`src/rtl/clk_period_meter.sv`:
```
// clk_period_meter
// ----------------
// Health monitor for a slow clock or periodic signal. It measures the
// signal against the 27 MHz system clock. Each full period between two
// detected rising edges of clk_in_i produces:
//   - the period length,
//   - the number of cycles the signal was high within that period,
//   - a tolerance flag against the nominal period.
// A loss-of-clock flag rises when no edge arrives within TIMEOUT cycles.
//
// Ports:
//   clk27m_i        system clock, 27 MHz
//   rst_i           synchronous reset, active-high
//   clk_in_i        measured signal, asynchronous to clk27m_i
//   period_o        last measured period, in clk27m_i cycles
//   high_time_o     clk27m_i cycles clk_in_i was high within that period
//   period_valid_o  one-cycle pulse when period_o/high_time_o update
//   freq_ok_o       last period within EXPECTED +/- TOL and no timeout
//   timeout_o       no rising edge seen for TIMEOUT cycles
//   state_o         measurement FSM state (0 = IDLE, 1 = MEASURE)
//
// Handshake: period_valid_o is a single-cycle strobe with no back-pressure.
// While it is high, period_o, high_time_o and freq_ok_o already hold the
// new measurement; they then hold it until the next strobe.

module clk_period_meter #(
    parameter int CNT_W    = 16,
    parameter int EXPECTED = 54,
    parameter int TOL      = 1,
    parameter int TIMEOUT  = 4096
) (
    input  logic             clk27m_i,
    input  logic             rst_i,
    input  logic             clk_in_i,
    output logic [CNT_W-1:0] period_o,
    output logic [CNT_W-1:0] high_time_o,
    output logic             period_valid_o,
    output logic             freq_ok_o,
    output logic             timeout_o,
    output logic             state_o
);

    typedef enum logic {
        IDLE    = 1'b0,
        MEASURE = 1'b1
    } state_e;

    localparam logic [CNT_W-1:0] TIMEOUT_C  = CNT_W'(TIMEOUT);
    localparam logic [CNT_W-1:0] TIMEOUT_M1 = CNT_W'(TIMEOUT - 1);
    localparam logic [CNT_W:0]   EXP_C      = (CNT_W + 1)'(EXPECTED);
    localparam logic [CNT_W:0]   TOL_C      = (CNT_W + 1)'(TOL);

    // Synchronizer (sync1/sync2) plus one extra stage for edge detection.
    logic sync1_q, sync2_q, sync3_q;
    logic rise;

    logic [CNT_W-1:0] cnt_q, cnt_d;
    logic [CNT_W-1:0] hcnt_q, hcnt_d;

    state_e           state_q, state_d;
    logic [CNT_W-1:0] period_q, period_d;
    logic [CNT_W-1:0] high_q, high_d;
    logic             valid_q, valid_d;
    logic             freq_ok_q, freq_ok_d;
    logic             timeout_q, timeout_d;

    logic             hit_limit;
    logic [CNT_W:0]   period_next;
    logic [CNT_W:0]   period_diff;
    logic             in_tol;

    always_ff @(posedge clk27m_i) begin
        if (rst_i) begin
            sync1_q <= 1'b0;
            sync2_q <= 1'b0;
            sync3_q <= 1'b0;
        end else begin
            sync1_q <= clk_in_i;
            sync2_q <= sync1_q;
            sync3_q <= sync2_q;
        end
    end

    assign rise = sync2_q & ~sync3_q;

    // cnt holds the cycles elapsed since the last rise (or reset), minus one.
    // It saturates at TIMEOUT, so the loss-of-clock threshold is crossed
    // only once per silent stretch.
    always_comb begin
        cnt_d  = cnt_q;
        hcnt_d = hcnt_q;
        if (rise) begin
            cnt_d  = '0;
            hcnt_d = '0;
        end else begin
            if (cnt_q != TIMEOUT_C) begin
                cnt_d = cnt_q + CNT_W'(1);
            end
            if (sync3_q && (hcnt_q != TIMEOUT_C)) begin
                hcnt_d = hcnt_q + CNT_W'(1);
            end
        end
    end

    assign hit_limit = (cnt_q == TIMEOUT_M1);

    // The rise cycle itself is part of the period, hence the +1. The
    // difference is taken one bit wider so it cannot wrap.
    assign period_next = {1'b0, cnt_q} + (CNT_W + 1)'(1);
    assign period_diff = (period_next >= EXP_C) ? (period_next - EXP_C)
                                                : (EXP_C - period_next);
    assign in_tol      = (period_diff <= TOL_C);

    always_comb begin
        state_d   = state_q;
        period_d  = period_q;
        high_d    = high_q;
        valid_d   = 1'b0;
        freq_ok_d = freq_ok_q;
        timeout_d = timeout_q;
        case (state_q)
            IDLE: begin
                // The first edge only arms the measurement.
                if (rise) begin
                    state_d = MEASURE;
                end else if (hit_limit) begin
                    // No edge at all since reset.
                    timeout_d = 1'b1;
                    freq_ok_d = 1'b0;
                end
            end
            MEASURE: begin
                // A rise on the threshold cycle wins over the timeout.
                if (rise) begin
                    period_d  = period_next[CNT_W-1:0];
                    // sync3 is always low on the rise cycle, so hcnt
                    // already covers every high cycle of the period.
                    high_d    = hcnt_q;
                    valid_d   = 1'b1;
                    freq_ok_d = in_tol;
                    timeout_d = 1'b0;
                end else if (hit_limit) begin
                    timeout_d = 1'b1;
                    freq_ok_d = 1'b0;
                    state_d   = IDLE;
                end
            end
            default: begin
                state_d = IDLE;
            end
        endcase
    end

    always_ff @(posedge clk27m_i) begin
        if (rst_i) begin
            cnt_q     <= '0;
            hcnt_q    <= '0;
            state_q   <= IDLE;
            period_q  <= '0;
            high_q    <= '0;
            valid_q   <= 1'b0;
            freq_ok_q <= 1'b0;
            timeout_q <= 1'b0;
        end else begin
            cnt_q     <= cnt_d;
            hcnt_q    <= hcnt_d;
            state_q   <= state_d;
            period_q  <= period_d;
            high_q    <= high_d;
            valid_q   <= valid_d;
            freq_ok_q <= freq_ok_d;
            timeout_q <= timeout_d;
        end
    end

    assign period_o       = period_q;
    assign high_time_o    = high_q;
    assign period_valid_o = valid_q;
    assign freq_ok_o      = freq_ok_q;
    assign timeout_o      = timeout_q;
    assign state_o        = (state_q == MEASURE);

endmodule

```
`config.mk`:
```
export PLATFORM = ihp-sg13g2
export DESIGN_NAME = clk_period_meter
export DESIGN_NICKNAME = d
export VERILOG_FILES = /design/src/rtl/clk_period_meter.sv
export SDC_FILE = /design/constraint.sdc
export NUM_CORES = 1
export LEC_CHECK = 0
export BUFFER_PORTS_ARGS = -buffer_cell sg13g2_buf_1
export CORE_UTILIZATION = 45
export CTS_CLUSTER_DIAMETER = 30
export CTS_CLUSTER_SIZE = 7
export DETAILED_ROUTE_END_ITERATION = 16
export PLACE_DENSITY = 0.69
export SETUP_SLACK_MARGIN = 0.02
export SLEW_MARGIN = 10
export SYNTH_ARGS = -nofsm -noshare
export SYNTH_HDL_FRONTEND = slang
export SYNTH_SLANG_ARGS = --single-unit
```
`constraint.sdc`:
```
create_clock -name clk27m_i -period 1.2 [get_ports clk27m_i]
set_input_delay 0.12 -clock clk27m_i [delete_from_list [all_inputs] [get_ports clk27m_i]]
set_output_delay 0.12 -clock clk27m_i [all_outputs]
set_load 0.01 [all_outputs]
```
==> reports/qor.csv, run 1 <==
stage;metric;value;unit
synth;avgSynthCellArea;17.6;sq um
power;p_clk_share;33.2;%
placement;io_buffers;38;
power;power.net_switching;722;uW
worst_setup_path;cp_slowest_cell;nor3_2;
sta;slew_viol_final;0;
clock_tree;htreeDepth;4;
worst_setup_path;cp_cell_sequence;nand4_1, nor3_2, buf_1, nand4_1, xor2_1, nor2_1;
die;core;0.0125;sq mm
worst_setup_path;critPathBufInv;1;
global_routing;metal4_usage;0;%
hold_path;hold_class;in2reg;
drt;wire_per_inst;18.7;um
clock_tree;cts_tree;built;
global_routing;grt_max_degree;17;
clock_tree;cts_buffer_depth;2;
drt;num_vias;2516;
drt;finalWirelength;9380;um
worst_setup_path;endpoint_kind;register;
final_layout;drive_above_1_share;7.39;%
sta;drv_fanout;1;
placement;place.gp.congestion;0.490;
final_layout;multi_input_area;0.00226;sq mm
power;ir_drop;32.2;mV
sta;fin_skew;0.00282;ns
worst_setup_path;cp_num_cells;6;
worst_setup_path;r2r_slack;0.07;ns
final_layout;final_area;0.00741;sq mm
status;violations;max-fanout violations;
drt;ant_nets;0;
global_routing;grt.overflow.total;0;
sta;fmax;884;MHz
drt;route.detailed.drc;0;
worst_setup_path;crit-reg2reg-launch;sync3_q;
die;die_h;149;um
clock_tree;clk_latency;0.33;ns
synth;ys_ff_latch;71;
sta;fin_ws;0.0692;ns
clock_tree;clkSinkCount;71;
placement;place_hpwl;7190;um
placement;dp_slack;0.0405;ns
sta;holdWs;0.0834;ns
global_routing;grt.metal3_usage;10.5;%
worst_setup_path;crit_path_frequent_cell;nand4_1;
sta;worst_slew_pin_slew;0.194;ns
power;p_sw_share;14.4;%
drt;vias_per_cell;5.02;
die;start_util;47.0;%
die;dieArea;0.0222;sq mm
worst_setup_path;crit_path_end;hcnt_q[10];
sta;period_needed;1.13;ns
clock_tree;clk_pin_slew;0.03;ns
die;fp.dieW;149;um
synth;syn_area;0.00586;sq mm
power;combinationalPowerShare;2.3;%
worst_setup_path;slowest_delay;0.20;ns
synth;synth-seq-area-share;59.4;%
sta;fin_crit_sh;94.2;%
power;p_leak;0.345;uW
final_layout;ff_latch_area;0.00348;sq mm
clock_tree;cts_inserted_buffers;17;
synth;yosys_warnings;1;
sta;setup_tns;0;ns
worst_setup_path;crit_fanout;5;
power;internal_power;4280;uW
power;pwr-share-seq;64.5;%
global_routing;antenna_found_initial;0;
drt;dr.pass1.iters;4;
final_layout;nNetsFinal;497;
power;p_per_area;675;mW/mm^2
die;taps;0;
synth;syn_inst;332;
worst_setup_path;worst-endpoint-arrival;1.34;ns
sta;max-slew-margin-rel;92.2;%
placement;placedInstanceArea;0.00685;sq mm
worst_setup_path;critical-path-top-delay-family;simple AND/OR/NAND/NOR gates;
drt;initialDrtViolationCount;168;
global_routing;grt_pass1_wl;15100;um
final_layout;synthToLayoutAreaGrowth;26.6;%
status;status;finished with violations;
final_layout;antenna_cells;0;
sta;finalHoldViolations;0;
global_routing;metal2_usage;14.2;%
die;num_rows;29;
worst_setup_path;r2r_end;hcnt_q[10];
global_routing;first_global_vias;2624;
global_routing;track_usage;6.08;%
clock_tree;clockRootBuffer;buf_4;
worst_setup_path;r2r_cells;6;
global_routing;top_usage_layer;Metal2;
synth;synth_cell_type_count;25;
sta;setup_viol;0;
run;cap_violations;0;
die;boundaryPins;39;
power;total_power;5000;uW
worst_setup_path;crit_required;1.41;ns
worst_setup_path;crit_path_start;sync3_q;
worst_setup_path;start_kind;register;
sta;rsz0062_at_grt;yes;
final_layout;nFillCells;677;
worst_setup_path;critical_path_class;reg2reg;
metrics by stage:
stage | util, % | cells
finish | 59.5 | 501
global route | 59.5 | 501
detailed placement | 54.9 | 466
floorplan | - | 402
global placement | 54.9 | 466
CTS | 58.6 | 493
worst min-delay path by stage:
stage	from	to	slack (ns)	depth (start not counted)
floorplan	clk_in_i	sync1_q	0.21	1
global placement	sync1_q	sync2_q	0.26	1
detailed placement	sync1_q	sync2_q	0.25	1
CTS	rst_i	period_o[12]	0.07	4
global route	rst_i	period_o[12]	0.08	4
finish	rst_i	period_o[12]	0.08	4
synth_stat cells:
cell      count  area share [%]
nand3_1       9             1.4
and2_1       10             1.5
and4_1        1            0.25
nor3_2        1            0.28
xnor2_1      13             3.2
and3_1        2            0.43
nand2_1      58             7.2
buf_2         1            0.15
or2_1         3            0.46
nor3_1        8             1.2
nor2_1       46             5.7
nand4_1       8             1.5
a21oi_1      28             4.3
tiehi         1            0.12
o21ai_1      15             2.3
nor4_1        9             1.7
dfrbpq_1     71              59
nand3b_1      1            0.22
nor2b_1       5            0.77
nand2b_1      4            0.62
or4_1         1            0.25
xor2_1       18             4.5
nor4_2        1            0.37
inv_1         5            0.46
buf_1        13             1.6
layout make-up:
| cell class | instances | area share [%] |
|---|---|---|
| clock buffers | 17 | 5.29 |
| clock inverters | 9 | 0.661 |
| inverters | 5 | 0.367 |
| multi-input cells | 241 | 30.4 |
| flip-flops and latches | 71 | 47.0 |
| tie cells | 71 | 6.95 |
| repair buffers | 87 | 9.32 |
repair_timing:
action / CTS / global route
hold endpoints to repair: 1 / 0
setup endpoints to repair: 1 / 51
resized for setup: 0 / 13
hold buffers: 1 / 0
pin swaps: 1 / 6
setup buffers: 0 / 8
worst register-to-register path: stages, from the launching register on:
cell	delay, ns
dfrbpq_2	0.19
nand4_1	0.19
nor3_2	0.20
buf_1	0.11
nand4_1	0.13
xor2_1	0.12
nor2_1	0.06
state kept, by name, indices dropped and copies added (netlist names):
name	cells
cnt_q	16
high_time_o	16
sync1_q	1
timeout_o	1
hcnt_q	16
sync3_q	1
sync2_q	1
period_valid_o	1
period_o	16
state_o	1
freq_ok_o	1
power by group through the flow:
stage / Clock [uW] / Combinational, uW / Sequential [uW]
2_1_floorplan: 0 / 65.5 / 3260
5_1_grt: 1810 / 131 / 3220
4_1_cts: 1700 / 106 / 3220
6_report: 1660 / 114 / 3230
3_3_place_gp: 0 / 104 / 3260
3_5_place_dp: 0 / 104 / 3260
logic make-up after synthesis:
logic type	after synthesis	synth area share (%)
buffers and inverters	19	2.23
and+or+nand+nor	167	23.9
DFF	71	59.4
other	1	0.124
AOI/OAI and AO/OA	43	6.66
xor gates and xnor gates	31	7.69
placed cells by master, fill, tap and decap left out:
master         instances
nand2_1               58
tiehi                 71
buf_4                  3
and2_1                10
dfrbpq_1              69
and4_1                 1
nand3_1                9
and3_1                 2
nor4_2                 2
or4_1                  1
nor3_1                 7
xor2_1                18
inv_1                 14
nor2_1                46
nor3_2                 2
nor4_1                 8
xnor2_1               13
nand4_1                8
buf_8                 17
o21ai_1               15
nand2b_1               4
dfrbpq_2               2
buf_2                 11
or2_1                  3
nor2b_1                5
buf_1                 72
nand3b_1               1
dlygate4sd3_1          1
a21oi_1               28
metal layers:
metal | wire length, um | up-vias
Metal4 | 80 | 0
Metal5 | 0 | -
Metal3 | 4650 | 20
Metal1 | - | 1426
Metal2 | 4650 | 1070
(Power assumes the default switching activity.)
==> run 2, diff against run 1 <==
--- a/config.mk
+++ b/config.mk
@@ -10,7 +10,7 @@
 export CTS_CLUSTER_DIAMETER = 30
 export CTS_CLUSTER_SIZE = 7
 export DETAILED_ROUTE_END_ITERATION = 16
-export PLACE_DENSITY = 0.69
+export PLACE_DENSITY = 0.66
 export SETUP_SLACK_MARGIN = 0.02
 export SLEW_MARGIN = 10
 export SYNTH_ARGS = -nofsm -noshare
==> constraint.sdc (replaced) <==
create_clock -name clk27m_i -period 1.45 [get_ports clk27m_i]
set_input_delay 0.145 -clock clk27m_i [delete_from_list [all_inputs] [get_ports clk27m_i]]
set_output_delay 0.145 -clock clk27m_i [all_outputs]
set_load 0.01 [all_outputs]
==> reports/qor.csv, run 2 (synthesized netlist as in run 1, its figures left out) <==
stage;metric;value;unit;change
final_layout;final_cell_mix;71 x dfrbpq_1, 71 x tiehi, 61 x buf_1, 58 x nand2_1, 46 x nor2_1;;
clock_tree;post_cts_resized;0;;unchanged
run;cap_violations;0;;unchanged
drt;num_vias;2451;;-2.6%
global_routing;track_usage;6.27;%;+0.19 points
clock_tree;clk_pin_slew;0.03;ns;about the same
sta;fmax;788;MHz;-11%
clock_tree;clk_latency;0.33;ns;about the same
sta;finalHoldViolations;0;;unchanged
sta;slew_viol_final;0;;unchanged
status;violations;max-fanout violations;;
die;die_h;149;um;unchanged
clock_tree;clockRootBuffer;buf_4;;
drt;finalWirelength;9380;um;about the same
worst_setup_path;cp_cell_sequence;nand4_1, nor4_1, xnor2_1, o21ai_1, and2_1;;
worst_setup_path;cp_slowest_cell;nor4_1;;
die;fp.dieW;149;um;unchanged
clock_tree;cts_tree;built;;
die;num_rows;29;;unchanged
global_routing;grt.overflow.total;0;;unchanged
worst_setup_path;critPathBufInv;0;;-1
global_routing;grt_pass1_wl;15500;um;+2.7%
sta;worst_slew_pin_slew;0.304;ns;+0.110 ns
drt;dr.pass1.iters;4;;unchanged
drt;wire_per_inst;19.7;um;+5.2%
sta;fin_crit_sh;87.5;%;-6.7 points
final_layout;nFillCells;685;;+1.2%
worst_setup_path;crit_required;1.67;ns;+0.26 ns
global_routing;grt_max_degree;17;;unchanged
placement;place_hpwl;7120;um;-1.1%
final_layout;nNetsFinal;472;;-5.0%
drt;vias_per_cell;5.15;;+2.5%
final_layout;utilization;57.4;%;-2.0 points
clock_tree;htreeDepth;4;;unchanged
placement;place.gp.congestion;0.488;;-0.41%
global_routing;antenna_found_initial;0;;unchanged
drt;route.detailed.drc;0;;unchanged
die;boundaryPins;39;;unchanged
power;p_leak;0.359;uW;+4.2%
global_routing;first_global_vias;2588;;-1.4%
die;dieArea;0.0222;sq mm;unchanged
placement;io_buffers;38;;unchanged
sta;max-slew-margin-rel;87.9;%;-4.4 points
sta;fin_skew;0.00322;ns;+0.000394 ns
clock_tree;cts_buffer_depth;2;;unchanged
worst_setup_path;r2r_slack;0.18;ns;+0.11 ns
worst_setup_path;start_kind;register;;
final_layout;ff_latch_area;0.00348;sq mm;-0.10%
final_layout;drive_above_1_share;3.99;%;-3.4 points
clock_tree;cts_inserted_buffers;17;;unchanged
worst_setup_path;crit_fanout;8;;+3
status;status;finished with violations;;
power;ir_drop;5.36;mV;-83%
final_layout;multi_input_area;0.00224;sq mm;-0.80%
worst_setup_path;critical-path-top-delay-family;simple AND/OR/NAND/NOR gates;;
final_layout;antenna_cells;0;;unchanged
sta;period_needed;1.27;ns;+0.139 ns
clock_tree;cts_setup_buffers;0;;unchanged
sta;rsz0062_at_grt;yes;;
worst_setup_path;slowest_delay;0.33;ns;+0.13 ns
sta;setup_viol;0;;unchanged
drt;initialDrtViolationCount;108;;-36%
sta;drv_fanout;1;;unchanged
power;p_per_area;579;mW/mm^2;-14%
final_layout;synthToLayoutAreaGrowth;22.3;%;
clock_tree;clkSinkCount;71;;unchanged
worst_setup_path;critical_path_class;reg2reg;;
drt;ant_nets;0;;unchanged
worst_setup_path;worst-endpoint-arrival;1.49;ns;+0.15 ns
die;core;0.0125;sq mm;unchanged
hold_path;hold_class;in2reg;;
die;taps;0;;unchanged
die;start_util;47.0;%;unchanged
sta;setup_tns;0;ns;unchanged
sta;holdWs;0.0727;ns;-0.0106 ns
worst_setup_path;endpoint_kind;register;;
-- run 2: changes by cell type in the layout (fill, tap and decap cells not counted), sizes merged --
cell  before  now
buf      103   78
-- run 2: where the power goes --
| group | switching (uW) | internal, uW |
|---|---|---|
| clock | 540 | 849 |
| sequential | 10.4 | 2660 |
| combinational | 57.8 | 20.3 |
| total | 608 | 3530 |
-- run 2: final timing paths --
kind                                from              end  cells after the start
worst max-delay path            cnt_q[0]     period_o[14]                      5
worst min-delay path               rst_i  high_time_o[15]                      2
worst max register to register  cnt_q[0]     period_o[14]                      5
worst min register to register   sync1_q          sync2_q                      1
-- run 2: metal layers --
metal	up-vias	GRT usage [%]	routed length, um
Metal4	0	0	126
Metal3	27	10.8	4540
Metal2	1050	14.6	4720
Metal5	-	0	0
Metal1	1374	-	-
-- run 2: through the flow --
step                area [sq um]  worst slack (ns)  std cells  total power (uW)
finish                      7160             0.181        476              4140
CTS                         7160             0.136        476              4170
global placement            6700             0.188        449              2780
detailed placement          6700             0.162        449              2780
floorplan                   6360             0.302        402              2750
global route                7160            0.0127        476              4270
-- run 2: worst register-to-register path, delay by kind of cell (launching register included) --
family / cells / stage delay, ns
compound gates: 1 / 0.10
xor+xnor: 1 / 0.16
flops: 1 / 0.26
simple gates: 3 / 0.64
-- run 2: what timing repair did --
action,in CTS,in global routing
hold endpoints to repair,1,0
hold buffers,1,0
setup endpoints to repair,0,2
-- run 2: layout make-up --
type                            count  share of cell area, %
Timing Repair Buffer               62                   6.41
Tie cell                           71                   7.20
Multi-Input combinational cell    241                   31.3
Inverter                            5                  0.380
Clock buffer                       17                   5.47
Sequential cell                    71                   48.6
Clock inverter                      9                  0.684
==> run 3, diff against run 2 <==
--- a/config.mk
+++ b/config.mk
@@ -6,11 +6,12 @@
 export NUM_CORES = 1
 export LEC_CHECK = 0
 export BUFFER_PORTS_ARGS = -buffer_cell sg13g2_buf_1
+export CAP_MARGIN = 10
 export CORE_UTILIZATION = 45
 export CTS_CLUSTER_DIAMETER = 30
 export CTS_CLUSTER_SIZE = 7
 export DETAILED_ROUTE_END_ITERATION = 16
-export PLACE_DENSITY = 0.66
+export PLACE_DENSITY = 0.68
 export SETUP_SLACK_MARGIN = 0.02
 export SLEW_MARGIN = 10
 export SYNTH_ARGS = -nofsm -noshare
==> reports/qor.csv, run 3 (synthesized netlist as in run 1, its figures left out) <==
stage;metric;value;unit;change
clock_tree;clockRootBuffer;buf_4;;
die;fp.dieW;149;um;unchanged
clock_tree;clk_latency;0.33;ns;about the same
global_routing;grt.overflow.total;0;;unchanged
clock_tree;clkSinkCount;71;;unchanged
power;internal_power;3540;uW;about the same
drt;wl_metal4;78;um;-38%
worst_setup_path;start_kind;register;;
drt;ant_nets;0;;unchanged
placement;place_hpwl;6940;um;-2.4%
final_layout;stdcell_count;479;;+0.63%
final_layout;final_cell_mix;71 x dfrbpq_1, 71 x tiehi, 59 x buf_1, 58 x nand2_1, 46 x nor2_1;;
global_routing;antenna_found_initial;0;;unchanged
sta;period_needed;1.28;ns;+0.0126 ns
die;boundaryPins;39;;unchanged
power;p_per_area;574;mW/mm^2;-0.82%
sta;fin_skew;0.00365;ns;+0.000432 ns
drt;dr.pass1.iters;4;;unchanged
worst_setup_path;crit_fanout;8;;unchanged
final_layout;antenna_cells;0;;unchanged
final_layout;nNetsFinal;475;;+0.64%
power;p_leak;0.354;uW;-1.3%
sta;slew_viol_final;0;;unchanged
clock_tree;htreeDepth;4;;unchanged
die;dieArea;0.0222;sq mm;unchanged
sta;worst_slew_pin_slew;0.286;ns;-0.0179 ns
die;start_util;47.0;%;unchanged
die;num_rows;29;;unchanged
power;pwr-share-seq;64.7;%;about the same
clock_tree;cts_inserted_buffers;17;;unchanged
sta;drv_fanout;1;;unchanged
run;cap_violations;0;;unchanged
final_layout;ff_latch_area;0.00348;sq mm;unchanged
drt;wl_metal3;4590;um;+1.1%
worst_setup_path;cp_cell_sequence;nand4_1, buf_2, buf_1, nor3_1, nand2_1, xor2_1, a21oi_1;;
sta;fmax;780;MHz;-0.98%
clock_tree;cts_buffer_depth;2;;unchanged
die;die_h;149;um;unchanged
clock_tree;clk_pin_slew;0.03;ns;about the same
drt;initialDrtViolationCount;154;;+43%
final_layout;synthToLayoutAreaGrowth;23.1;%;
worst_setup_path;worst-endpoint-arrival;1.49;ns;about the same
sta;finalHoldViolations;0;;unchanged
drt;num_vias;2489;;+1.6%
final_layout;multi_input_area;0.00224;sq mm;unchanged
placement;place.gp.congestion;0.486;;-0.43%
final_layout;final_area;0.00721;sq mm;+0.71%
worst_setup_path;critical_path_class;reg2reg;;
hold_path;hold_class;in2reg;;
power;p_sw_share;14.5;%;-0.14 points
placement;placedInstanceArea;0.00674;sq mm;+0.62%
sta;fin_crit_sh;88.4;%;+0.87 points
power;power.net_switching;602;uW;-1.0%
worst_setup_path;slowest_delay;0.27;ns;-0.06 ns
hold_path;holdPathStages;4;;+2
status;violations;max-fanout violations;;
final_layout;drive_above_1_share;5.01;%;+1.0 points
power;total_power;4140;uW;-0.11%
power;combinationalPowerShare;2.0;%;about the same
sta;holdWs;0.140;ns;+0.0673 ns
die;taps;0;;unchanged
clock_tree;cts_tree;built;;
global_routing;track_usage;6.17;%;-0.10 points
drt;finalWirelength;9240;um;-1.4%
worst_setup_path;r2r_cells;7;;+2
final_layout;nFillCells;692;;+1.0%
sta;max-slew-margin-rel;88.6;%;+0.71 points
drt;wire_per_inst;19.3;um;-2.1%
placement;dpl.cell_count;451;;+0.45%
worst_setup_path;cp_slowest_cell;dfrbpq_1;;
global_routing;first_global_vias;2593;;+0.19%
sta;setup_viol;0;;unchanged
worst_setup_path;endpoint_kind;register;;
sta;rsz0062_at_grt;no;;
placement;io_buffers;38;;unchanged
die;core;0.0125;sq mm;unchanged
status;status;finished with violations;;
power;ir_drop;5.41;mV;+1.0%
power;p_clk_share;33.4;%;about the same
global_routing;grt_max_degree;17;;unchanged
worst_setup_path;crit_required;1.65;ns;-0.02 ns
global_routing;grt_pass1_wl;15200;um;-1.8%
drt;vias_per_cell;5.20;;+0.91%
drt;metal2_length;4580;um;-3.0%
drt;top_layer;Metal4;;
drt;route.detailed.drc;0;;unchanged
sta;setup_tns;0;ns;unchanged
run 3: cell count changes in the layout (fill, tap and decap cells not counted), sizes merged:
cell,change
buf,+3
run 3: per-stage QoR:
stage,setup WS (ns),util [%]
2_1_floorplan,0.302,-
3_3_place_gp,0.202,54.1
3_5_place_dp,0.123,54.1
4_1_cts,0.107,57.7
5_1_grt,0.0377,57.8
6_report,0.168,57.8
run 3: area by class of cell:
cell class | count | area share, %
sequential | 71 | 48.2
multi-input combinational | 241 | 31.1
tie | 71 | 7.15
timing repair buffer | 65 | 7.07
clock buffer | 17 | 5.44
clock inverter | 9 | 0.679
inverter | 5 | 0.377
run 3: worst paths after layout:
path	from	to	slack (ns)
setup / recovery	cnt_q[0]	period_o[10]	0.17
hold / removal	rst_i	period_o[12]	0.14
setup reg to reg	cnt_q[0]	period_o[10]	0.17
hold reg to reg	sync1_q	sync2_q	0.26
run 3: timing repair:
action                                 CTS  global route
endpoints found under the hold margin    1             0
gates resized for setup                  0             0
setup endpoints to repair                0            11
setup buffers                            0             1
hold buffers                             1             0
run 3: power groups by stage:
stage	clock network, uW	logic, uW	registers [uW]
after global routing	1510	93.9	2670
after global placement	0	77.0	2700
after CTS	1410	79.6	2670
after detailed placement	0	77.3	2700
after floorplan	0	54.2	2700
final	1380	81.2	2680
run 3: worst max-delay path: cells and delay by family (launching register included):
kind | cells | cell delay [ns]
AOI/OAI and AO/OA | 1 | 0.10
buffers and inverters | 2 | 0.26
and+or+nand+nor | 3 | 0.42
DFF | 1 | 0.27
xor gates and xnor gates | 1 | 0.12
run 3: routing by layer:
metal / vias up / track usage (%)
Metal3: 24 / 10.6
Metal5: - / 0
Metal4: 0 / 0
Metal1: 1387 / -
Metal2: 1078 / 14.5
